The PDK used here is ASAP7 with modified .lib files: the timing, capacitance and power values were changed, while the .lef, .gds and wire RC files are unchanged. All results below are for the modified .lib, and differ from what the original PDK gives.

File: src/rtl/snake_dir_scheduler_if.sv
// Handshake bundle between the PS/2 byte receiver / game engine side and the
// direction scheduler. The scheduler takes the slave view.
interface snake_dir_scheduler_if;
  logic [7:0] scan_code;
  logic       scan_valid;
  logic       game_tick;
  logic [2:0] direction;
  logic       dir_update;
  logic       reset_req;
  logic [2:0] q_count;
  logic       drop;

  modport master (
    output scan_code, scan_valid, game_tick,
    input  direction, dir_update, reset_req, q_count, drop
  );

  modport slave (
    input  scan_code, scan_valid, game_tick,
    output direction, dir_update, reset_req, q_count, drop
  );
endinterface

File: src/rtl/snake_dir_scheduler.sv
// Scan-code to direction scheduler for the snake game.
// Decodes make / F0 break / E0 extended byte sequences, filters reversals and
// duplicates against the most recent pending direction, queues accepted turns
// and hands out one turn per game tick.
module snake_dir_scheduler #(
  parameter int unsigned QDEPTH         = 2,
  parameter int unsigned PREFIX_TIMEOUT = 50000,
  parameter int unsigned TW             = 16
) (
  input  logic                  clk,
  input  logic                  rst,
  snake_dir_scheduler_if.slave  sched_if
);

  typedef enum logic [1:0] {
    S_IDLE,
    S_BRK,
    S_EXT,
    S_EXT_BRK
  } state_e;

  localparam logic [2:0] DIR_STOP = 3'b100;

  state_e      state_q, state_d;
  logic [TW-1:0] tmo_q, tmo_d;

  // Storage sized for the largest legal depth so the 2-bit pointers index it
  // exactly; only the first QDEPTH entries are ever used.
  logic [1:0]  mem_q [4];
  logic [1:0]  mem_d [4];
  logic [1:0]  head_q, head_d;
  logic [1:0]  tail_q, tail_d;
  logic [2:0]  count_q, count_d;
  logic [2:0]  dir_q, dir_d;
  logic        upd_q, upd_d;
  logic        rr_q, rr_d;
  logic        drop_q, drop_d;

  logic        cand_v;
  logic [1:0]  cand;
  logic        space;
  logic [1:0]  last_idx;
  logic [2:0]  ref_dir;
  logic        opposite;
  logic        accept;
  logic        full;
  logic        push;
  logic        pop;

  function automatic logic [1:0] ptr_inc(input logic [1:0] p);
    return (p == 2'(QDEPTH - 1)) ? 2'd0 : p + 2'd1;
  endfunction

  // Prefix FSM: byte decoding plus abandonment of stale prefixes.
  always_comb begin
    state_d = state_q;
    tmo_d   = tmo_q;
    cand_v  = 1'b0;
    cand    = 2'b00;
    space   = 1'b0;
    if (sched_if.scan_valid) begin
      tmo_d = '0;
      unique case (state_q)
        S_IDLE: begin
          case (sched_if.scan_code)
            8'hF0: state_d = S_BRK;
            8'hE0: state_d = S_EXT;
            8'h1D: begin cand_v = 1'b1; cand = 2'b11; end
            8'h1C: begin cand_v = 1'b1; cand = 2'b10; end
            8'h1B: begin cand_v = 1'b1; cand = 2'b01; end
            8'h23: begin cand_v = 1'b1; cand = 2'b00; end
            8'h29: space = 1'b1;
            default: ;
          endcase
        end
        S_EXT: begin
          state_d = S_IDLE;
          case (sched_if.scan_code)
            8'hF0: state_d = S_EXT_BRK;
            8'h75: begin cand_v = 1'b1; cand = 2'b11; end
            8'h6B: begin cand_v = 1'b1; cand = 2'b10; end
            8'h72: begin cand_v = 1'b1; cand = 2'b01; end
            8'h74: begin cand_v = 1'b1; cand = 2'b00; end
            default: ;
          endcase
        end
        default: state_d = S_IDLE;
      endcase
    end else if (state_q != S_IDLE) begin
      if (tmo_q == TW'(PREFIX_TIMEOUT - 1)) begin
        state_d = S_IDLE;
        tmo_d   = '0;
      end else begin
        tmo_d = tmo_q + 1'b1;
      end
    end
  end

  // Acceptance filter against the newest pending direction, and queue control.
  always_comb begin
    last_idx = (tail_q == 2'd0) ? 2'(QDEPTH - 1) : tail_q - 2'd1;
    ref_dir  = (count_q != 3'd0) ? {1'b0, mem_q[last_idx]} : dir_q;
    // up(11)/down(01) and left(10)/right(00) differ only in bit 1.
    opposite = !ref_dir[2] && (ref_dir[0] == cand[0]) && (ref_dir[1] != cand[1]);
    accept   = cand_v && !opposite && (ref_dir != {1'b0, cand});
    full     = (count_q == 3'(QDEPTH));
    push     = accept && !full;
    pop      = sched_if.game_tick && (count_q != 3'd0) && !space;

    mem_d   = mem_q;
    head_d  = head_q;
    tail_d  = tail_q;
    count_d = count_q;
    dir_d   = dir_q;
    upd_d   = 1'b0;
    rr_d    = 1'b0;
    drop_d  = 1'b0;

    if (space) begin
      head_d  = 2'd0;
      tail_d  = 2'd0;
      count_d = 3'd0;
      dir_d   = DIR_STOP;
      rr_d    = 1'b1;
    end else begin
      drop_d = accept && full;
      if (push) begin
        mem_d[tail_q] = cand;
        tail_d        = ptr_inc(tail_q);
      end
      if (pop) begin
        dir_d  = {1'b0, mem_q[head_q]};
        upd_d  = 1'b1;
        head_d = ptr_inc(head_q);
      end
      if (push && !pop)      count_d = count_q + 3'd1;
      else if (pop && !push) count_d = count_q - 3'd1;
    end
  end

  // State and output registers.
  always_ff @(posedge clk or posedge rst) begin
    if (rst) begin
      state_q <= S_IDLE;
      tmo_q   <= '0;
      for (int unsigned i = 0; i < 4; i++) mem_q[i] <= '0;
      head_q  <= '0;
      tail_q  <= '0;
      count_q <= '0;
      dir_q   <= DIR_STOP;
      upd_q   <= 1'b0;
      rr_q    <= 1'b0;
      drop_q  <= 1'b0;
    end else begin
      state_q <= state_d;
      tmo_q   <= tmo_d;
      for (int unsigned i = 0; i < 4; i++) mem_q[i] <= mem_d[i];
      head_q  <= head_d;
      tail_q  <= tail_d;
      count_q <= count_d;
      dir_q   <= dir_d;
      upd_q   <= upd_d;
      rr_q    <= rr_d;
      drop_q  <= drop_d;
    end
  end

  assign sched_if.direction  = dir_q;
  assign sched_if.dir_update = upd_q;
  assign sched_if.reset_req  = rr_q;
  assign sched_if.q_count    = count_q;
  assign sched_if.drop       = drop_q;

endmodule

File: src/flat_wrapper.sv
// flat-port wrapper written by rule: the top's interface ports become plain ports
module snake_dir_scheduler_flat 
#(
  parameter int unsigned QDEPTH         = 2,
  parameter int unsigned PREFIX_TIMEOUT = 50000,
  parameter int unsigned TW             = 16
)
  (clk, rst, sched_if_scan_code, sched_if_scan_valid, sched_if_game_tick, sched_if_direction, sched_if_dir_update, sched_if_reset_req, sched_if_q_count, sched_if_drop);
  snake_dir_scheduler_if sched_if_i ();
  input  logic clk;
  input  logic rst;
  input wire logic [$bits(sched_if_i.scan_code)-1:0] sched_if_scan_code;
  input wire logic [$bits(sched_if_i.scan_valid)-1:0] sched_if_scan_valid;
  input wire logic [$bits(sched_if_i.game_tick)-1:0] sched_if_game_tick;
  output wire logic [$bits(sched_if_i.direction)-1:0] sched_if_direction;
  output wire logic [$bits(sched_if_i.dir_update)-1:0] sched_if_dir_update;
  output wire logic [$bits(sched_if_i.reset_req)-1:0] sched_if_reset_req;
  output wire logic [$bits(sched_if_i.q_count)-1:0] sched_if_q_count;
  output wire logic [$bits(sched_if_i.drop)-1:0] sched_if_drop;
  assign sched_if_i.scan_code = sched_if_scan_code;
  assign sched_if_i.scan_valid = sched_if_scan_valid;
  assign sched_if_i.game_tick = sched_if_game_tick;
  assign sched_if_direction = sched_if_i.direction;
  assign sched_if_dir_update = sched_if_i.dir_update;
  assign sched_if_reset_req = sched_if_i.reset_req;
  assign sched_if_q_count = sched_if_i.q_count;
  assign sched_if_drop = sched_if_i.drop;
  snake_dir_scheduler #(.QDEPTH(QDEPTH), .PREFIX_TIMEOUT(PREFIX_TIMEOUT), .TW(TW)) u_core (.clk(clk), .rst(rst), .sched_if(sched_if_i));
endmodule
File: config.mk
export PLATFORM = asap7
export DESIGN_NAME = snake_dir_scheduler_flat
export DESIGN_NICKNAME = d
export VERILOG_FILES = /design/src/rtl/snake_dir_scheduler_if.sv /design/src/rtl/snake_dir_scheduler.sv /design/src/flat_wrapper.sv
export SDC_FILE = /design/constraint.sdc
export NUM_CORES = 1
export LEC_CHECK = 0
export BC_NLDM_LIB_FILES = /design/modified/asap7sc7p5t_AO_RVT_FF_nldm_211120.lib /design/modified/asap7sc7p5t_INVBUF_RVT_FF_nldm_220122.lib /design/modified/asap7sc7p5t_OA_RVT_FF_nldm_211120.lib /design/modified/asap7sc7p5t_SIMPLE_RVT_FF_nldm_211120.lib /design/modified/asap7sc7p5t_SEQ_RVT_FF_nldm_220123.lib
export BUFFER_PORTS_ARGS = -buffer_cell BUFx4_ASAP7_75t_R
export CORE_MARGIN = 0.75
export CORE_UTILIZATION = 30
export CORNER = BC
export CTS_BUF_LIST = BUFx8_ASAP7_75t_R
export DETAILED_ROUTE_END_ITERATION = 8
export PLACE_DENSITY = 0.5
export SLEW_MARGIN = 20
export SYNTH_ARGS = -nofsm -noshare
export SYNTH_HDL_FRONTEND = slang
export SYNTH_SLANG_ARGS = --single-unit
File: constraint.sdc
# times in ps, capacitances in fF
create_clock -name clk -period 250 [get_ports clk]
set_input_delay 37.5 -clock clk [delete_from_list [all_inputs] [get_ports clk]]
set_output_delay 37.5 -clock clk [all_outputs]
set_load 1 [all_outputs]
File: asap7_excerpts/config.mk
# Some lines of asap7/config.mk
# The design's config.mk overrides what is set with ?=.
export DONT_USE_CELLS          = *x1p*_ASAP7* *xp*_ASAP7*
export DONT_USE_CELLS          += SDF* ICG*
export IO_PLACER_H             ?= M4
export IO_PLACER_V             ?= M5
export PLACE_DENSITY ?= 0.60
export MIN_ROUTING_LAYER       ?= M2
export MIN_CLK_ROUTING_LAYER   ?= M4
export MAX_ROUTING_LAYER       ?= M7
File: asap7_excerpts/tech.lef
# Some lines of asap7/lef/asap7_tech_1x_201209.lef
LAYER M1
  TYPE ROUTING ;
  DIRECTION VERTICAL ;
  PITCH 0.036 ;
  WIDTH 0.018 ;
END M1
LAYER M2
  TYPE ROUTING ;
  DIRECTION HORIZONTAL ;
  WIDTH 0.018 ;
  PITCH 0.045 0.036 ;
END M2
LAYER M3
  TYPE ROUTING ;
  DIRECTION VERTICAL ;
  PITCH 0.036 ;
  WIDTH 0.018 ;
END M3
LAYER M4
  TYPE ROUTING ;
  DIRECTION HORIZONTAL ;
  PITCH 0.048 ;
  WIDTH 0.024 ;
END M4
LAYER M5
  TYPE ROUTING ;
  DIRECTION VERTICAL ;
  PITCH 0.048 ;
  WIDTH 0.024 ;
END M5
LAYER M6
  TYPE ROUTING ;
  DIRECTION HORIZONTAL ;
  PITCH 0.064 ;
  WIDTH 0.032 ;
END M6
LAYER M7
  TYPE ROUTING ;
  DIRECTION VERTICAL ;
  PITCH 0.064 ;
  WIDTH 0.032 ;
  TYPE ROUTING ;
  DIRECTION VERTICAL ;
END M7
# Some lines of asap7/lef/asap7sc7p5t_28_R_1x_220121a.lef
SITE asap7sc7p5t
  CLASS CORE ;
  SIZE 0.054 BY 0.270 ;
END asap7sc7p5t
File: asap7_excerpts/setRC.tcl
# Some lines of asap7/setRC.tcl
# Resistance in kohm and capacitance in fF, per um of wire. Final timing uses extracted values instead.
set_layer_rc -layer M2 -resistance 4.62311E-02 -capacitance 1.84542E-01
set_layer_rc -layer M3 -resistance 3.63251E-02 -capacitance 1.53955E-01
set_layer_rc -layer M4 -resistance 2.03083E-02 -capacitance 1.89434E-01
set_layer_rc -layer M5 -resistance 1.93005E-02 -capacitance 1.71593E-01
set_layer_rc -layer M6 -resistance 1.18619E-02 -capacitance 1.76146E-01
set_layer_rc -layer M7 -resistance 1.25311E-02 -capacitance 1.47030E-01
set_wire_rc -signal -resistance 3.23151E-02 -capacitance 1.73323E-01
set_wire_rc -clock -resistance 5.13971E-02 -capacitance 1.44549E-01
File: asap7_excerpts/modified/cells.lib
/* modified .lib (not the original values) */
/* An excerpt, not the whole library; the values are the modified ones that the flow read. Cells:
   for some kinds of gate, the type with the most instances after synthesis of run 1. It also covers
   part of the worst setup path after layout of run 1. Some of that path's arcs have their delay
   table, with only the index points near the path's slews and loads. Where several tables fit an
   arc's edges, the slowest sets its delay; tables that set no delay on this path are left out.
   Further tables are examples, with their first few index points only. All files have the units and
   conditions of the first. Other cells, attributes and tables are omitted. */
/* /design/modified/asap7sc7p5t_AO_RVT_FF_nldm_211120.lib (modified) */
library (asap7sc7p5t_AO_RVT_FF_nldm_211120) {
  delay_model : table_lookup;
  capacitive_load_unit (1,ff);
  leakage_power_unit : "1pW";
  time_unit : "1ps";
  voltage_unit : "1V";
  input_threshold_pct_fall : 50;
  input_threshold_pct_rise : 50;
  nom_voltage : 0.77;
  output_threshold_pct_fall : 50;
  output_threshold_pct_rise : 50;
  slew_lower_threshold_pct_fall : 10;
  slew_lower_threshold_pct_rise : 10;
  slew_upper_threshold_pct_fall : 90;
  slew_upper_threshold_pct_rise : 90;
  lu_table_template (delay_template_7x7_x1) {
    variable_1 : input_net_transition;
    variable_2 : total_output_net_capacitance;
  }
  cell (AO21x1_ASAP7_75t_R) {
    area : 0.08748;
    leakage_power () {
      value : 64.7919;
    }
    pin (Y) {
      direction : output;
      function : "(A1 * A2) + (B)";
      max_capacitance : 46.08;
      timing () {
        related_pin : "A1";
        timing_sense : positive_unate;
        timing_type : combinational;
        cell_rise (delay_template_7x7_x1) {
          index_1 ("5, 10");
          index_2 ("0.72, 1.44");
          values ( \
            "8.85996, 10.4944", \
            "9.49082, 11.128" \
          );
        }
      }
    }
    pin (A1) {
      direction : input;
      capacitance : 0.570407;
    }
    pin (A2) {
      direction : input;
      capacitance : 0.583439;
    }
    pin (B) {
      direction : input;
      capacitance : 0.583706;
    }
  }
}
/* /design/modified/asap7sc7p5t_INVBUF_RVT_FF_nldm_220122.lib (modified) */
library (asap7sc7p5t_INVBUF_RVT_FF_nldm_211120) {
  lu_table_template (delay_template_7x7_x1) {
    variable_1 : input_net_transition;
    variable_2 : total_output_net_capacitance;
  }
  cell (BUFx2_ASAP7_75t_R) {
    area : 0.0729;
    leakage_power () {
      value : 68.7131;
    }
    pin (Y) {
      direction : output;
      function : "A";
      max_capacitance : 92.16;
      timing () {
        related_pin : "A";
        timing_sense : positive_unate;
        timing_type : combinational;
        cell_rise (delay_template_7x7_x1) {
          index_1 ("5, 10, 20");
          index_2 ("1.44, 2.88, 5.76");
          values ( \
            "7.6998, 9.08748, 11.5481", \
            "8.625, 10.0091, 12.4713", \
            "10.2646, 11.6401, 14.096" \
          );
        }
      }
    }
    pin (A) {
      direction : input;
      capacitance : 0.709762;
    }
  }
  cell (INVx1_ASAP7_75t_R) {
    area : 0.04374;
    leakage_power () {
      value : 33.5947;
    }
    pin (Y) {
      direction : output;
      function : "!A";
      max_capacitance : 46.08;
      timing () {
        related_pin : "A";
        timing_sense : negative_unate;
        timing_type : combinational;
        cell_rise (delay_template_7x7_x1) {
          index_1 ("5, 10, 20");
          index_2 ("0.72, 1.44, 2.88");
          values ( \
            "3.86104, 5.32916, 8.20395", \
            "4.9598, 6.57931, 9.44115", \
            "6.51475, 8.66595, 12.0557" \
          );
        }
      }
    }
    pin (A) {
      direction : input;
      capacitance : 0.752088;
    }
  }
}
/* /design/modified/asap7sc7p5t_OA_RVT_FF_nldm_211120.lib (modified) */
library (asap7sc7p5t_OA_RVT_FF_nldm_211120) {
  lu_table_template (delay_template_7x7_x1) {
    variable_1 : input_net_transition;
    variable_2 : total_output_net_capacitance;
  }
  power_lut_template (power_template_7x7_x1) {
    variable_1 : input_transition_time;
    variable_2 : total_output_net_capacitance;
  }
  cell (OA21x2_ASAP7_75t_R) {
    area : 0.10206;
    leakage_power () {
      value : 66.3001;
    }
    pin (Y) {
      direction : output;
      function : "(A1 * B) + (A2 * B)";
      max_capacitance : 92.16;
      timing () {
        related_pin : "B";
        timing_sense : positive_unate;
        timing_type : combinational;
        when : "(A1 * !A2)";
        cell_rise (delay_template_7x7_x1) {
          index_1 ("5, 10, 20");
          index_2 ("1.44, 2.88");
          values ( \
            "9.08354, 10.512", \
            "9.59767, 11.0253", \
            "10.6017, 12.0273" \
          );
        }
      }
      internal_power () {
        related_pin : "B";
        when : "(!A1 * A2)";
        rise_power (power_template_7x7_x1) {
          index_1 ("5, 10");
          index_2 ("1.44, 2.88");
          values ( \
            "0.205623, 0.215139", \
            "0.200036, 0.20892" \
          );
        }
      }
    }
    pin (A1) {
      direction : input;
      capacitance : 0.785313;
    }
    pin (A2) {
      direction : input;
      capacitance : 0.823582;
    }
    pin (B) {
      direction : input;
      capacitance : 0.808128;
    }
  }
}
/* /design/modified/asap7sc7p5t_SIMPLE_RVT_FF_nldm_211120.lib (modified) */
library (asap7sc7p5t_SIMPLE_RVT_FF_nldm_250407) {
  lu_table_template (delay_template_7x7) {
    variable_1 : input_net_transition;
    variable_2 : total_output_net_capacitance;
  }
  power_lut_template (power_template_7x7) {
    variable_1 : input_transition_time;
    variable_2 : total_output_net_capacitance;
  }
  cell (AND3x1_ASAP7_75t_R) {
    area : 0.08748;
    cell_leakage_power : 56.0996;
    leakage_power () {
      value : 56.0996;
    }
    pin (Y) {
      direction : output;
      function : "(A * B * C)";
      max_capacitance : 46.08;
      timing () {
        related_pin : "A";
        timing_sense : positive_unate;
        timing_type : combinational;
        cell_rise (delay_template_7x7) {
          index_1 ("5, 10");
          index_2 ("0.72, 1.44");
          values ( \
            "9.78098, 11.3706", \
            "10.5607, 12.1416" \
          );
        }
      }
      internal_power () {
        related_pin : "C";
        rise_power (power_template_7x7) {
          index_1 ("5, 10");
          index_2 ("0.72, 1.44, 2.88");
          values ( \
            "0.307806, 0.316165, 0.326252", \
            "0.29873, 0.306999, 0.317117" \
          );
        }
      }
    }
    pin (A) {
      direction : input;
      capacitance : 0.672922;
    }
    pin (B) {
      direction : input;
      capacitance : 0.63082;
    }
    pin (C) {
      direction : input;
      capacitance : 0.66478;
    }
  }
  cell (FAx1_ASAP7_75t_R) {
    area : 0.20412;
    cell_leakage_power : 138.159;
    leakage_power () {
      value : 138.159;
    }
    pin (CON) {
      direction : output;
      function : "(!A * !B) + (!A * !CI) + (!B * !CI)";
      max_capacitance : 46.08;
      timing () {
        related_pin : "A";
        timing_sense : negative_unate;
        timing_type : combinational;
        cell_rise (delay_template_7x7) {
          index_1 ("5, 10, 20");
          index_2 ("0.72, 1.44");
          values ( \
            "12.6415, 16.0434", \
            "13.8604, 17.2737", \
            "16.09, 19.5032" \
          );
        }
      }
    }
    pin (SN) {
      direction : output;
      function : "(A * B * !CI) + (A * !B * CI) + (!A * B * CI) + (!A * !B * !CI)";
      max_capacitance : 46.08;
    }
    pin (A) {
      direction : input;
      capacitance : 1.85938;
    }
    pin (B) {
      direction : input;
      capacitance : 2.0402;
    }
    pin (CI) {
      direction : input;
      capacitance : 1.50267;
    }
  }
  cell (NAND2x1_ASAP7_75t_R) {
    area : 0.08748;
    cell_leakage_power : 75.2135;
    leakage_power () {
      value : 75.2135;
    }
    pin (Y) {
      direction : output;
      function : "(!A) + (!B)";
      max_capacitance : 46.08;
      timing () {
        related_pin : "A";
        timing_sense : negative_unate;
        timing_type : combinational;
        cell_rise (delay_template_7x7) {
          index_1 ("5, 10, 20");
          index_2 ("0.72, 1.44");
          values ( \
            "6.7468, 8.48876", \
            "8.17276, 9.92513", \
            "10.696, 12.7811" \
          );
        }
      }
    }
    pin (A) {
      direction : input;
      capacitance : 1.41346;
    }
    pin (B) {
      direction : input;
      capacitance : 1.41552;
    }
  }
  cell (NOR2x1_ASAP7_75t_R) {
    area : 0.08748;
    cell_leakage_power : 29.3587;
    leakage_power () {
      value : 29.3587;
    }
    pin (Y) {
      direction : output;
      function : "(!A * !B)";
      max_capacitance : 46.08;
      timing () {
        related_pin : "A";
        timing_sense : negative_unate;
        timing_type : combinational;
        cell_rise (delay_template_7x7) {
          index_1 ("5, 10, 20");
          index_2 ("0.72, 1.44, 2.88");
          values ( \
            "6.10934, 7.81028, 11.1371", \
            "7.20671, 8.96194, 12.3054", \
            "8.62048, 10.7132, 14.4283" \
          );
        }
      }
    }
    pin (A) {
      direction : input;
      capacitance : 1.32912;
    }
    pin (B) {
      direction : input;
      capacitance : 1.34711;
    }
  }
  cell (OR2x6_ASAP7_75t_R) {
    area : 0.17496;
    pin (Y) {
      direction : output;
      function : "(A) + (B)";
      max_capacitance : 184.32;
      timing () {
        related_pin : "B";
        timing_sense : positive_unate;
        timing_type : combinational;
        cell_fall (delay_template_7x7) {
          index_1 ("10, 20, 40");
          index_2 ("2.88, 5.76");
          values ( \
            "16.6466, 18.3621", \
            "18.6225, 20.334", \
            "21.8791, 23.6399" \
          );
        }
      }
    }
    pin (A) {
      direction : input;
      capacitance : 1.0907;
    }
    pin (B) {
      direction : input;
      capacitance : 1.08605;
    }
  }
  cell (OR3x1_ASAP7_75t_R) {
    area : 0.08748;
    cell_leakage_power : 41.4998;
    leakage_power () {
      value : 41.4998;
    }
    pin (Y) {
      direction : output;
      function : "(A) + (B) + (C)";
      max_capacitance : 46.08;
    }
    pin (A) {
      direction : input;
      capacitance : 0.640621;
    }
    pin (B) {
      direction : input;
      capacitance : 0.600923;
    }
    pin (C) {
      direction : input;
      capacitance : 0.633343;
    }
  }
  cell (OR4x1_ASAP7_75t_R) {
    area : 0.10206;
    pin (Y) {
      direction : output;
      function : "(A) + (B) + (C) + (D)";
      max_capacitance : 46.08;
      timing () {
        related_pin : "D";
        timing_sense : positive_unate;
        timing_type : combinational;
        cell_fall (delay_template_7x7) {
          index_1 ("5, 10");
          index_2 ("1.44, 2.88, 5.76");
          values ( \
            "24.1018, 28.1028, 34.8378", \
            "24.7758, 28.7725, 35.507" \
          );
        }
      }
    }
    pin (A) {
      direction : input;
      capacitance : 0.643791;
    }
    pin (B) {
      direction : input;
      capacitance : 0.601372;
    }
    pin (C) {
      direction : input;
      capacitance : 0.600087;
    }
    pin (D) {
      direction : input;
      capacitance : 0.617834;
    }
  }
  cell (OR4x2_ASAP7_75t_R) {
    area : 0.11664;
    pin (Y) {
      direction : output;
      function : "(A) + (B) + (C) + (D)";
      max_capacitance : 92.16;
      timing () {
        related_pin : "D";
        timing_sense : positive_unate;
        timing_type : combinational;
        cell_fall (delay_template_7x7) {
          index_1 ("5, 10, 20");
          index_2 ("2.88, 5.76");
          values ( \
            "29.6506, 34.1085", \
            "30.3358, 34.79", \
            "31.581, 36.0383" \
          );
        }
      }
    }
    pin (A) {
      direction : input;
      capacitance : 0.643814;
    }
    pin (B) {
      direction : input;
      capacitance : 0.601691;
    }
    pin (C) {
      direction : input;
      capacitance : 0.599449;
    }
    pin (D) {
      direction : input;
      capacitance : 0.617121;
    }
  }
  cell (TIEHIx1_ASAP7_75t_R) {
    area : 0.04374;
    cell_leakage_power : 0.614041;
    leakage_power () {
      value : 0.614041;
    }
    pin (H) {
      direction : output;
      function : "1";
    }
  }
  cell (XNOR2x1_ASAP7_75t_R) {
    area : 0.17496;
    pin (Y) {
      direction : output;
      function : "(A * B) + (!A * !B)";
      max_capacitance : 46.08;
      timing () {
        related_pin : "B";
        timing_sense : non_unate;
        timing_type : combinational;
        cell_rise (delay_template_7x7) {
          index_1 ("5, 10, 20, 40");
          index_2 ("0.72, 1.44");
          values ( \
            "5.09289, 6.41235", \
            "5.91429, 7.22568", \
            "7.12824, 8.65905", \
            "8.94003, 10.7737" \
          );
        }
      }
    }
    pin (A) {
      direction : input;
      capacitance : 1.63078;
    }
    pin (B) {
      direction : input;
      capacitance : 1.64826;
    }
  }
  cell (XOR2x2_ASAP7_75t_R) {
    area : 0.16038;
    cell_leakage_power : 157.72;
    leakage_power () {
      value : 157.72;
    }
    pin (Y) {
      direction : output;
      function : "(A * !B) + (!A * B)";
      max_capacitance : 92.16;
    }
    pin (A) {
      direction : input;
      capacitance : 0.965951;
    }
    pin (B) {
      direction : input;
      capacitance : 1.04929;
    }
  }
}
/* /design/modified/asap7sc7p5t_SEQ_RVT_FF_nldm_220123.lib (modified) */
library (asap7sc7p5t_SEQ_RVT_FF_nldm_220123) {
  lu_table_template (delay_template_7x7) {
    variable_1 : input_net_transition;
    variable_2 : total_output_net_capacitance;
  }
  power_lut_template (passive_power_template_7x1) {
    variable_1 : input_transition_time;
  }
  cell (DFFASRHQNx1_ASAP7_75t_R) {
    area : 0.37908;
    leakage_power () {
      value : 129.656;
    }
    pin (QN) {
      direction : output;
      function : "IQN";
      max_capacitance : 46.08;
      timing () {
        related_pin : "CLK";
        timing_sense : non_unate;
        timing_type : rising_edge;
        cell_fall (delay_template_7x7) {
          index_1 ("5, 10");
          index_2 ("1.44, 2.88");
          values ( \
            "35.1834, 40.6782", \
            "36.5208, 42.0162" \
          );
        }
      }
    }
    pin (CLK) {
      direction : input;
      capacitance : 0.613845;
      internal_power () {
        when : "(!D * !RESETN * !SETN * !QN)";
        rise_power (passive_power_template_7x1) {
          index_1 ("5, 10");
          values ( \
            "0.391365, 0.385702" \
          );
        }
      }
    }
    pin (D) {
      direction : input;
      capacitance : 0.760583;
    }
    pin (RESETN) {
      direction : input;
      capacitance : 0.979549;
    }
    pin (SETN) {
      direction : input;
      capacitance : 1.42064;
    }
    ff (IQN,IQNN) {
      clear : "!SETN";
      clocked_on : "CLK";
      next_state : "!D";
      preset : "!RESETN";
    }
  }
}
The following results are with the modified .lib, not the original.
The excerpt's cells in the synthesized netlist of run 1
cells by type
  cell type                      number  area of all instances (um^2)
  DFFASRHQNx1                    39      14.784
  INVx1                          37      1.618
  OA21x2                         20      2.041
  AND3x1                         20      1.750
  NAND2x1                        19      1.662
  AO21x1                         16      1.400
  NOR2x1                         11      0.962
  OR3x1                          9       0.787
  OR4x1                          6       0.612
  XOR2x2                         5       0.802
  OR4x2                          4       0.467
  BUFx2                          4       0.292
  FAx1                           1       0.204
  OR2x6                          1       0.175
  XNOR2x1                        1       0.175
  TIEHIx1                        1       0.044
  types not in the excerpt (16)  68      7.436
  total                          262     35.211

Slew, load and delay along the final worst setup path of run 1
Loads are pin plus wire capacitance. Wire resistance can move a delay away from a plain table lookup.

start of the path
  path kind = register -> register
  clock arrival at the launching flip-flop = 23.1 ps

arcs
  cell type    timing arc  edges         input wire delay (ps)  input transition (ps)  fanout  load capacitance (fF)  cell delay (ps)  output arrival (ps)
  DFFASRHQNx1  CLK -> QN   rise -> fall  0.0                    9.8                    3       2.85                   41.8             64.9
  OR4x2        B -> Y      fall -> fall  0.2                    23.5                   5       3.64                   32.4             97.4
  OR4x2        D -> Y      fall -> fall  0.6                    15.9                   4       3.74                   32.2             130.2
  OR3x2        C -> Y      fall -> fall  0.5                    16.2                   4       3.64                   25.8             156.5
  OR4x2        D -> Y      fall -> fall  0.4                    14.2                   3       3.33                   31.4             188.3
  OR2x6        B -> Y      fall -> fall  0.3                    15.0                   5       4.26                   18.3             206.9
  OR4x1        D -> Y      fall -> fall  0.3                    8.6                    1       1.71                   25.3             232.4
  XNOR2x1      B -> Y      fall -> rise  0.1                    13.4                   1       0.86                   6.6              239.1
  OA21x2       B -> Y      rise -> rise  0.1                    8.6                    1       0.80                   8.8              248.0

at the end point
  arrival time = 248.1 ps
  data required time = 260.6 ps
  setup slack = 12.6 ps

The following results are with the modified .lib, not the original.
==> results of run 1 <==
==> power breakdown <==
part / total [mW] / internal [mW] / switching, mW
logic: 0.256 / 0.121 / 0.135
registers: 0.273 / 0.243 / 0.0297
clock network: 0.208 / 0.0966 / 0.112
==> flip-flops by register name, indices dropped and copies added, names as in the netlist, 2 cells and up <==
signal	cells
u_core.sched_if.q_count	3
u_core.mem_q	8
u_core.state_q	2
u_core.sched_if.direction	3
u_core.tmo_q	16
u_core.tail_q	2
u_core.head_q	2
==> cells in the mapped netlist (all sizes together) <==
cell	instances
AND2	15
AND3	20
AND4	10
AND5	5
AO21	16
AO221	1
AO32	2
AOI21	1
AOI221	1
BUF	4
DFFASRHQN	39
FA	1
INV	37
NAND2	19
NAND3	1
NOR2	11
NOR3	1
OA21	20
OA211	11
OA22	1
OAI21	11
OR2	7
OR3	11
OR4	10
TIEHI	1
XNOR2	1
XOR2	5
==> metal layers <==
metal	vias to the layer above	share of wire (%)	global-route usage, %
M7	-	0	0
M1	1004	-	-
M5	0	1.7	1.315
M2	1471	41	12.04
M6	0	0	0
M3	96	52	11.50
M4	21	5.1	1.350
==> final timing paths <==
check / slack (ps) / to / startpoint
worst max-delay path: 13 / u_core.tmo_q[15] / u_core.tmo_q[1]
worst min-delay path: 26 / u_core.mem_q[1] / rst
worst max register to register: 13 / u_core.tmo_q[15] / u_core.tmo_q[1]
worst min register to register: 35 / u_core.tmo_q[14] / u_core.tmo_q[14]
max in group asynchronous: 194 / u_core.sched_if.direction[2] / rst
min in group clk: 29 / u_core.tmo_q[4] / sched_if_scan_valid
==> per-stage QoR <==
stage / instance area (µm²) / hold slack (ps) / power, mW / worst slack, ps / util [%]
after floorplan: 36.87 / 32.47 / 0.4655 / 18.62 / -
after global placement: 41.39 / 34.54 / 0.5334 / 17.95 / 36.40
after CTS: 42.56 / 27.79 / 0.7432 / 13.98 / 37.42
final: 42.56 / 26.17 / 0.7375 / 12.57 / 37.42
after global routing: 42.56 / 27.60 / 0.7639 / 9.180 / 37.42
after detailed placement: 41.39 / 34.67 / 0.5340 / 16.28 / 36.40
==> worst min-delay path, cell delays in order <==
cell and delay [ps]:
BUFx4 9, INVx1 5, BUFx6f 13
==> logic make-up (layout without fill, tap and decap cells) <==
logic type / Yosys count / count (layout)
other cells: 1 / 39
buf+inv: 41 / 70
simple gates: 110 / 110
fa+ha+maj: 1 / 1
xor+xnor: 6 / 6
flops: 39 / 39
compound gates: 64 / 64
==> area by class of cell <==
cell class              instances  area [µm²]  share of cell area [%]
clock buffers                   5      0.8748                   2.055
clock inverters                 3      0.2916                  0.6852
inverters                      37       1.618                   3.803
multi-input cells             181       18.47                   43.41
flip-flops and latches         39       14.78                   34.74
well taps                      78       2.274                   5.344
tie cells                      39       1.706                   4.008
repair buffers                 25       2.537                   5.961
==> results.toml, run 1 <==
[power]
p_leak_nw = 17.01
p_per_area_nw_per_um2 = 17330
ir_drop_uv = 7382

[sta]
setup_tns_ps = 0
setup_violations = 0
finalHoldViolCount = 0
slew_headroom_pct = 84.10
max_freq_mhz = 4212
min_period_over_period_pct = 94.97
skew_ps = 1.995
rsz0062_at_grt = "no"
slew_violations = 0
fin_crit_ps = 237.4
tightest_slew_ps = 50.87

[worst_setup_path]
cpMostUsedCell = "OR4x2"
crit_fanout = 5
worstPathArrival_ps = 248
cpLargestDelayFamily = "simple AND/OR/NAND/NOR gates"
end_kind = "register"
crit_cells = 8
critPathMaxStageDelay_ps = 42
path_cells = "OR4x2 -> OR4x2 -> OR3x2 -> OR4x2 -> OR2x6 -> OR4x1 -> XNOR2x1 -> OA21x2"
path_buf_inv = 0
worstPathRequired_ps = 261
start_kind = "register"
rr_worst_depth = 8
cpMaxStageDelayCell = "DFFASRHQNx1"
path_class = "reg2reg"

[placed_design]
portBuffers = 20
gp_congestion = 0.5849
dp_hpwl_um = 479.7
placed_cells = 399

[floorplanning]
io_pins = 21
die_area_um2 = 152.1
die_w_um = 12.33
rows = 39
coreArea_um2 = 113.7
die_h_um = 12.33
initial_core_util_pct = 30.96

[synth]
syn_area_um2 = 35.21
synth-simple-area-share_pct = 29.65
synth_area_per_cell_um2 = 0.1344
ys_seq_area_share_pct = 41.99
synth_seq_cells = 39
synth_area_leader_cell = "DFFASRHQNx1"
synth_adder_area_share_pct = 0.5797
yosys.cell_types.count = 32
synth.top_cell.area_share_pct = 41.99
yosysWarningCount = 1
synth.area.top_cells = "DFFASRHQNx1, OA21x2, AND3x1"
synthCells = 262
synth_compound_area_share_pct = 19.46
synth_comb_area_leader = "simple AND/OR/NAND/NOR gates"
synth-xor-area-share_pct = 2.774

[clock_tree]
clk_pin_slew_worst_paths_ps = 10
clock_latency_ps = 23
cts_resized = 0
ctsRootBufferMaster = "BUFx8"
cts_sinks = 39
numCtsBuffers = 5
cts-htree-levels = 2
cts_tree = "built"
cts-hold-fix-buffers = 0
cts_setup_buffers = 0
clk_path_buf_depth = 2

[min_path]
hold_class = "in2async"

[global_route]
grt_max_degree = 40
first_global_vias = 2413
grt_overflow = 0
grt_pass1_wl_um = 1079
track_usage_pct = 5.401

[route]
antenna_left = 0
wl_m4_um = 33
wirelength_um = 646
drtIter0Drc = 63
wl_m3_um = 335
vias = 2592
drcViolationCount = 0
drt-pass1-iter-count = 2
wl_m2_um = 265
vias_per_cell = 6.369
post_drt_wl_per_cell_um = 1.587

[finish]
final_cell_mix = "DFFASRHQNx1, TIEHIx1, INVx1"
nFillCells = 589
area_growth_pct = 20.87
fin_cells = 407
final_nets = 341
drive_above_1_share_pct = 29.79
antennaDiodeCount = 0

[status]
status = "finished, final reports clean"

[run]
max_cap_viol_count = 0
Note: power is estimated with default switching activity, not from simulation.
==> run 2, diff against run 1 <==
--- a/config.mk
+++ b/config.mk
@@ -7,12 +7,15 @@
 export LEC_CHECK = 0
 export BC_NLDM_LIB_FILES = /design/modified/asap7sc7p5t_AO_RVT_FF_nldm_211120.lib /design/modified/asap7sc7p5t_INVBUF_RVT_FF_nldm_220122.lib /design/modified/asap7sc7p5t_OA_RVT_FF_nldm_211120.lib /design/modified/asap7sc7p5t_SIMPLE_RVT_FF_nldm_211120.lib /design/modified/asap7sc7p5t_SEQ_RVT_FF_nldm_220123.lib
 export BUFFER_PORTS_ARGS = -buffer_cell BUFx4_ASAP7_75t_R
+export CAP_MARGIN = 25
 export CORE_MARGIN = 0.75
 export CORE_UTILIZATION = 30
 export CORNER = BC
 export CTS_BUF_LIST = BUFx8_ASAP7_75t_R
+export CTS_CLUSTER_SIZE = 20
 export DETAILED_ROUTE_END_ITERATION = 8
 export PLACE_DENSITY = 0.5
+export RECOVER_POWER = 50
 export SLEW_MARGIN = 20
 export SYNTH_ARGS = -nofsm -noshare
 export SYNTH_HDL_FRONTEND = slang
The following results are with the modified .lib, not the original.
==> results.toml, run 2 (synthesized netlist as in run 1, its figures left out) <==
[status]
status = "finished, final reports clean"

[global_route]
first_global_vias = 2413
grt_max_degree = 40
grt_overflow = 0
track_usage_pct = 5.401
grt_pass1_wl_um = 1079

[worst_setup_path]
path_class = "reg2reg"
worstPathArrival_ps = 248
crit_fanout = 5
start_kind = "register"
critPathMaxStageDelay_ps = 42
worstPathRequired_ps = 261
crit_start = "u_core.tmo_q[1]"
rr_worst_depth = 8
cpMaxStageDelayCell = "DFFASRHQNx1"
worst_r2r_endpoint = "u_core.tmo_q[15]"
cpMostUsedCell = "OR4x2"
path_cells = "OR4x2 -> OR4x2 -> OR3x2 -> OR4x2 -> OR2x6 -> OR4x1 -> XNOR2x1 -> OA21x2"
r2r_start = "u_core.tmo_q[1]"
end_kind = "register"
r2r_slack_ps = 13

[run]
max_cap_viol_count = 0

[min_path]
hp-start = "sched_if_scan_valid"
hold_end = "u_core.tmo_q[4]"
hold_depth = 3
hold_class = "in2reg"

[route]
vias = 2592
wirelength_um = 646
antenna_left = 0
vias_per_cell = 6.369
drcViolationCount = 0
drt-pass1-iter-count = 2
post_drt_wl_per_cell_um = 1.587
drtIter0Drc = 63

[power]
combinationalPowerShare_pct = 34.7
power_frac_seq_pct = 37.0
p_leak_nw = 16.94
clockPowerShare_pct = 28.3
ir_drop_uv = 7383
p_sw_mw = 0.2761
p_int_mw = 0.4609
fin_total_pwr_mw = 0.7370
sw_frac_of_total_pct = 37.46
p_per_area_nw_per_um2 = 17350

[finish]
fin_cells = 407
area_growth_pct = 20.66
final_nets = 341
drive_above_1_share_pct = 29.79
top_register = "u_core.tmo_q"
largest_reg_flops = 16
nFillCells = 591
final_cell_mix = "DFFASRHQNx1, TIEHIx1, INVx1"
reg_top3 = "u_core.tmo_q: 16 flops, u_core.mem_q: 8 flops"
antennaDiodeCount = 0

[clock_tree]
cts-htree-levels = 2
cts_sinks = 39
cts_resized = 0
ctsRootBufferMaster = "BUFx8"
cts_setup_buffers = 0
cts-hold-fix-buffers = 0
numCtsBuffers = 5
clk_pin_slew_worst_paths_ps = 10
clock_latency_ps = 23
cts_tree = "built"
clk_path_buf_depth = 2

[floorplanning]
io_pins = 21
die_w_um = 12.33
initial_core_util_pct = 30.96
rows = 39
die_area_um2 = 152.1
die_h_um = 12.33
coreArea_um2 = 113.7

[sta]
rsz0062_at_grt = "no"
fin_crit_ps = 237.4
fin_ws_ps = 12.57
setup_violations = 0
min_period_over_period_pct = 94.97
slew_violations = 0
max_freq_mhz = 4212
setup_tns_ps = 0
slew_headroom_pct = 69.45
finalHoldViolCount = 0
tightest_slew_ps = 97.76
skew_ps = 1.995

[placed_design]
portBuffers = 20
placed_cells = 399
post-place-ws_ps = 16.28
gp_congestion = 0.5849
dp_hpwl_um = 479.7
## run 2: cell types whose count changed in the layout (fill, tap and decap cells not counted)
cell,change
BUFx2,+1
BUFx6f,-1
## run 2: worst max-delay path, delay by kind of cell, from the launching register on
kind | cells | cell delay, ps
simple gates | 6 | 165
xor+xnor | 1 | 7
compound gates | 1 | 9
flops | 1 | 42
## run 2: how the worst max path moves through the flow
stage	endpoint	depth (start not counted)
3_3_place_gp	u_core.tmo_q[15]	8
2_1_floorplan	u_core.tmo_q[15]	8
5_1_grt	u_core.tmo_q[15]	8
4_1_cts	u_core.tmo_q[15]	8
6_report	u_core.tmo_q[15]	8
3_5_place_dp	u_core.tmo_q[15]	8
## run 2: power by group through the flow
| stage | logic (mW) | registers [mW] | clock network [mW] |
|---|---|---|---|
| after floorplan | 0.188 | 0.278 | 0 |
| after global placement | 0.256 | 0.277 | 0 |
| after detailed placement | 0.256 | 0.278 | 0 |
| after CTS | 0.257 | 0.274 | 0.212 |
| after global routing | 0.269 | 0.275 | 0.219 |
| final | 0.256 | 0.273 | 0.208 |
## run 2: layout make-up
class	count	area (µm²)	share of cell area, %
tie	39	1.706	4.015
tap	78	2.274	5.353
timing repair buffer	25	2.464	5.800
clock buffer	5	0.8748	2.059
inverter	37	1.618	3.809
sequential	39	14.78	34.80
multi-input combinational	181	18.47	43.48
clock inverter	3	0.2916	0.6863
## run 2: routing by layer
layer  global-route usage [%]  routed length [µm]  part of all wire (%)
M6                          0                   0                     0
M7                          0                   0                     0
M5                      1.315                  11                   1.7
M4                      1.350                  33                   5.1
M3                      11.50                 335                    52
M2                      12.04                 265                    41
## run 2: stage by stage
stage / util (%) / hold WS (ps) / instance area [µm²]
2_1_floorplan: - / 32.47 / 36.87
3_3_place_gp: 36.40 / 34.54 / 41.39
3_5_place_dp: 36.40 / 34.67 / 41.39
4_1_cts: 37.42 / 27.79 / 42.56
5_1_grt: 37.36 / 29.42 / 42.49
6_report: 37.36 / 29.32 / 42.49
==> run 3, diff against run 2 <==
--- a/config.mk
+++ b/config.mk
@@ -9,12 +9,12 @@
 export BUFFER_PORTS_ARGS = -buffer_cell BUFx4_ASAP7_75t_R
 export CAP_MARGIN = 25
 export CORE_MARGIN = 0.75
-export CORE_UTILIZATION = 30
+export CORE_UTILIZATION = 62
 export CORNER = BC
 export CTS_BUF_LIST = BUFx8_ASAP7_75t_R
-export CTS_CLUSTER_SIZE = 20
 export DETAILED_ROUTE_END_ITERATION = 8
-export PLACE_DENSITY = 0.5
+export HOLD_SLACK_MARGIN = 5.0
+export PLACE_DENSITY = 0.86
 export RECOVER_POWER = 50
 export SLEW_MARGIN = 20
 export SYNTH_ARGS = -nofsm -noshare
The following results are with the modified .lib, not the original.
==> results.toml, run 3 (synthesized netlist as in run 1, its figures left out) <==
[status]
status = "finished, final reports clean"

[clock_tree]
clk_path_buf_depth = 2
ctsRootBufferMaster = "BUFx8"
cts_tree = "built"
cts-htree-levels = 2
cts_setup_buffers = 0
cts_resized = 0
cts_sinks = 39
clk_pin_slew_worst_paths_ps = 9
clock_latency_ps = 23
cts-hold-fix-buffers = 0
numCtsBuffers = 5

[finish]
area_growth_pct = 18.05
antennaDiodeCount = 0
reg_top3 = "u_core.tmo_q: 16 flops, u_core.mem_q: 8 flops"
top_register = "u_core.tmo_q"
final_cell_mix = "DFFASRHQNx1, TIEHIx1, INVx1"
drive_above_1_share_pct = 29.14
final_cell_area_um2 = 41.57
largest_reg_flops = 16
final_nets = 339

[sta]
slew_violations = 0
fin_crit_ps = 236.5
rsz0062_at_grt = "no"
min_period_over_period_pct = 94.61
slew_headroom_pct = 71.31
tightest_slew_ps = 91.80
hold_slack_ps = 31.15
setup_violations = 0
skew_ps = 2.569
finalHoldViolCount = 0
setup_tns_ps = 0
max_freq_mhz = 4228

[power]
p_int_mw = 0.4684
clockPowerShare_pct = 27.9
p_per_area_nw_per_um2 = 17460
p_sw_mw = 0.2574
sw_frac_of_total_pct = 35.47
combinationalPowerShare_pct = 34.4
ir_drop_uv = 5169
power_frac_seq_pct = 37.7
p_leak_nw = 16.73

[global_route]
track_usage_pct = 9.780
grt_pass1_wl_um = 1006
first_global_vias = 2387
grt_overflow = 0
grt_max_degree = 40

[route]
wl_m2_um = 207
post_drt_wl_per_cell_um = 1.566
antenna_left = 0
wl_m3_um = 322
drcViolationCount = 0
drt-pass1-iter-count = 4
wirelength_um = 595
vias = 2580
drtIter0Drc = 39
wl_m4_um = 48
vias_per_cell = 6.789

[worst_setup_path]
worstPathRequired_ps = 260
crit_fanout = 5
end_kind = "register"
path_class = "reg2reg"
start_kind = "register"
rr_worst_depth = 8
worstPathArrival_ps = 246

[floorplanning]
coreArea_um2 = 54.72
die_h_um = 9.036
die_area_um2 = 81.65
initial_core_util_pct = 64.35
rows = 27
io_pins = 21
die_w_um = 9.036

[placed_design]
placed_area_um2 = 40.46
dp_hpwl_um = 459.3
gp_congestion = 0.5633
portBuffers = 20

[min_path]
hold_class = "in2reg"
hold_depth = 3

[run]
max_cap_viol_count = 0
## run 3: power groups by stage
stage | combinational [mW] | sequential [mW] | clock (mW)
2_1_floorplan | 0.188 | 0.278 | 0
3_3_place_gp | 0.246 | 0.276 | 0
3_5_place_dp | 0.249 | 0.277 | 0
4_1_cts | 0.249 | 0.274 | 0.203
5_1_grt | 0.262 | 0.275 | 0.209
6_report | 0.250 | 0.273 | 0.202
## run 3: cell type report
class                      instances  area [µm²]
sequential                        39       14.78
fill                             256       13.15
tap                               54       1.575
clock inverter                     1     0.07290
multi-input combinational        181       18.47
timing repair buffer              23       2.289
inverter                          37       1.618
clock buffer                       6       1.050
tie                               39       1.706
## run 3: critical path, cell delays in order, from the launching register on
cell and delay (ps):
DFFASRHQNx1 41, OR4x2 33, OR4x2 32, OR3x2 26, OR4x2 31, OR2x6 18, OR4x1 25, XNOR2x1 7
OA21x2 9
## run 3: metrics by stage
step	total power, mW	cells	utilization, %	setup slack (ps)
after global routing	0.7469	380	75.97	10.03
after CTS	0.7263	380	75.99	14.68
final	0.7258	380	75.97	13.48
after global placement	0.5225	373	73.94	18.45
after floorplan	0.4655	300	-	18.62
after detailed placement	0.5258	373	73.94	16.34
## run 3: worst paths after layout
path	start	end	slack, ps
min in group asynchronous	rst	u_core.tmo_q[7]	40
worst min register to register	u_core.tmo_q[14]	u_core.tmo_q[14]	34
worst max register to register	u_core.tmo_q[3]	u_core.tmo_q[15]	13
max in group asynchronous	rst	u_core.sched_if.direction[2]	170
worst min-delay path	sched_if_scan_valid	u_core.tmo_q[4]	31
worst max-delay path	u_core.tmo_q[3]	u_core.tmo_q[15]	13
## run 3: routing by layer
metal | vias to the layer above | part of all wire (%) | track usage, %
M1 | 1000 | - | -
M2 | 1402 | 35 | 20.91
M3 | 159 | 54 | 21.82
M4 | 19 | 8.1 | 2.191
M5 | 0 | 2.9 | 2.459
M6 | 0 | 0 | 0
M7 | - | 0 | 0
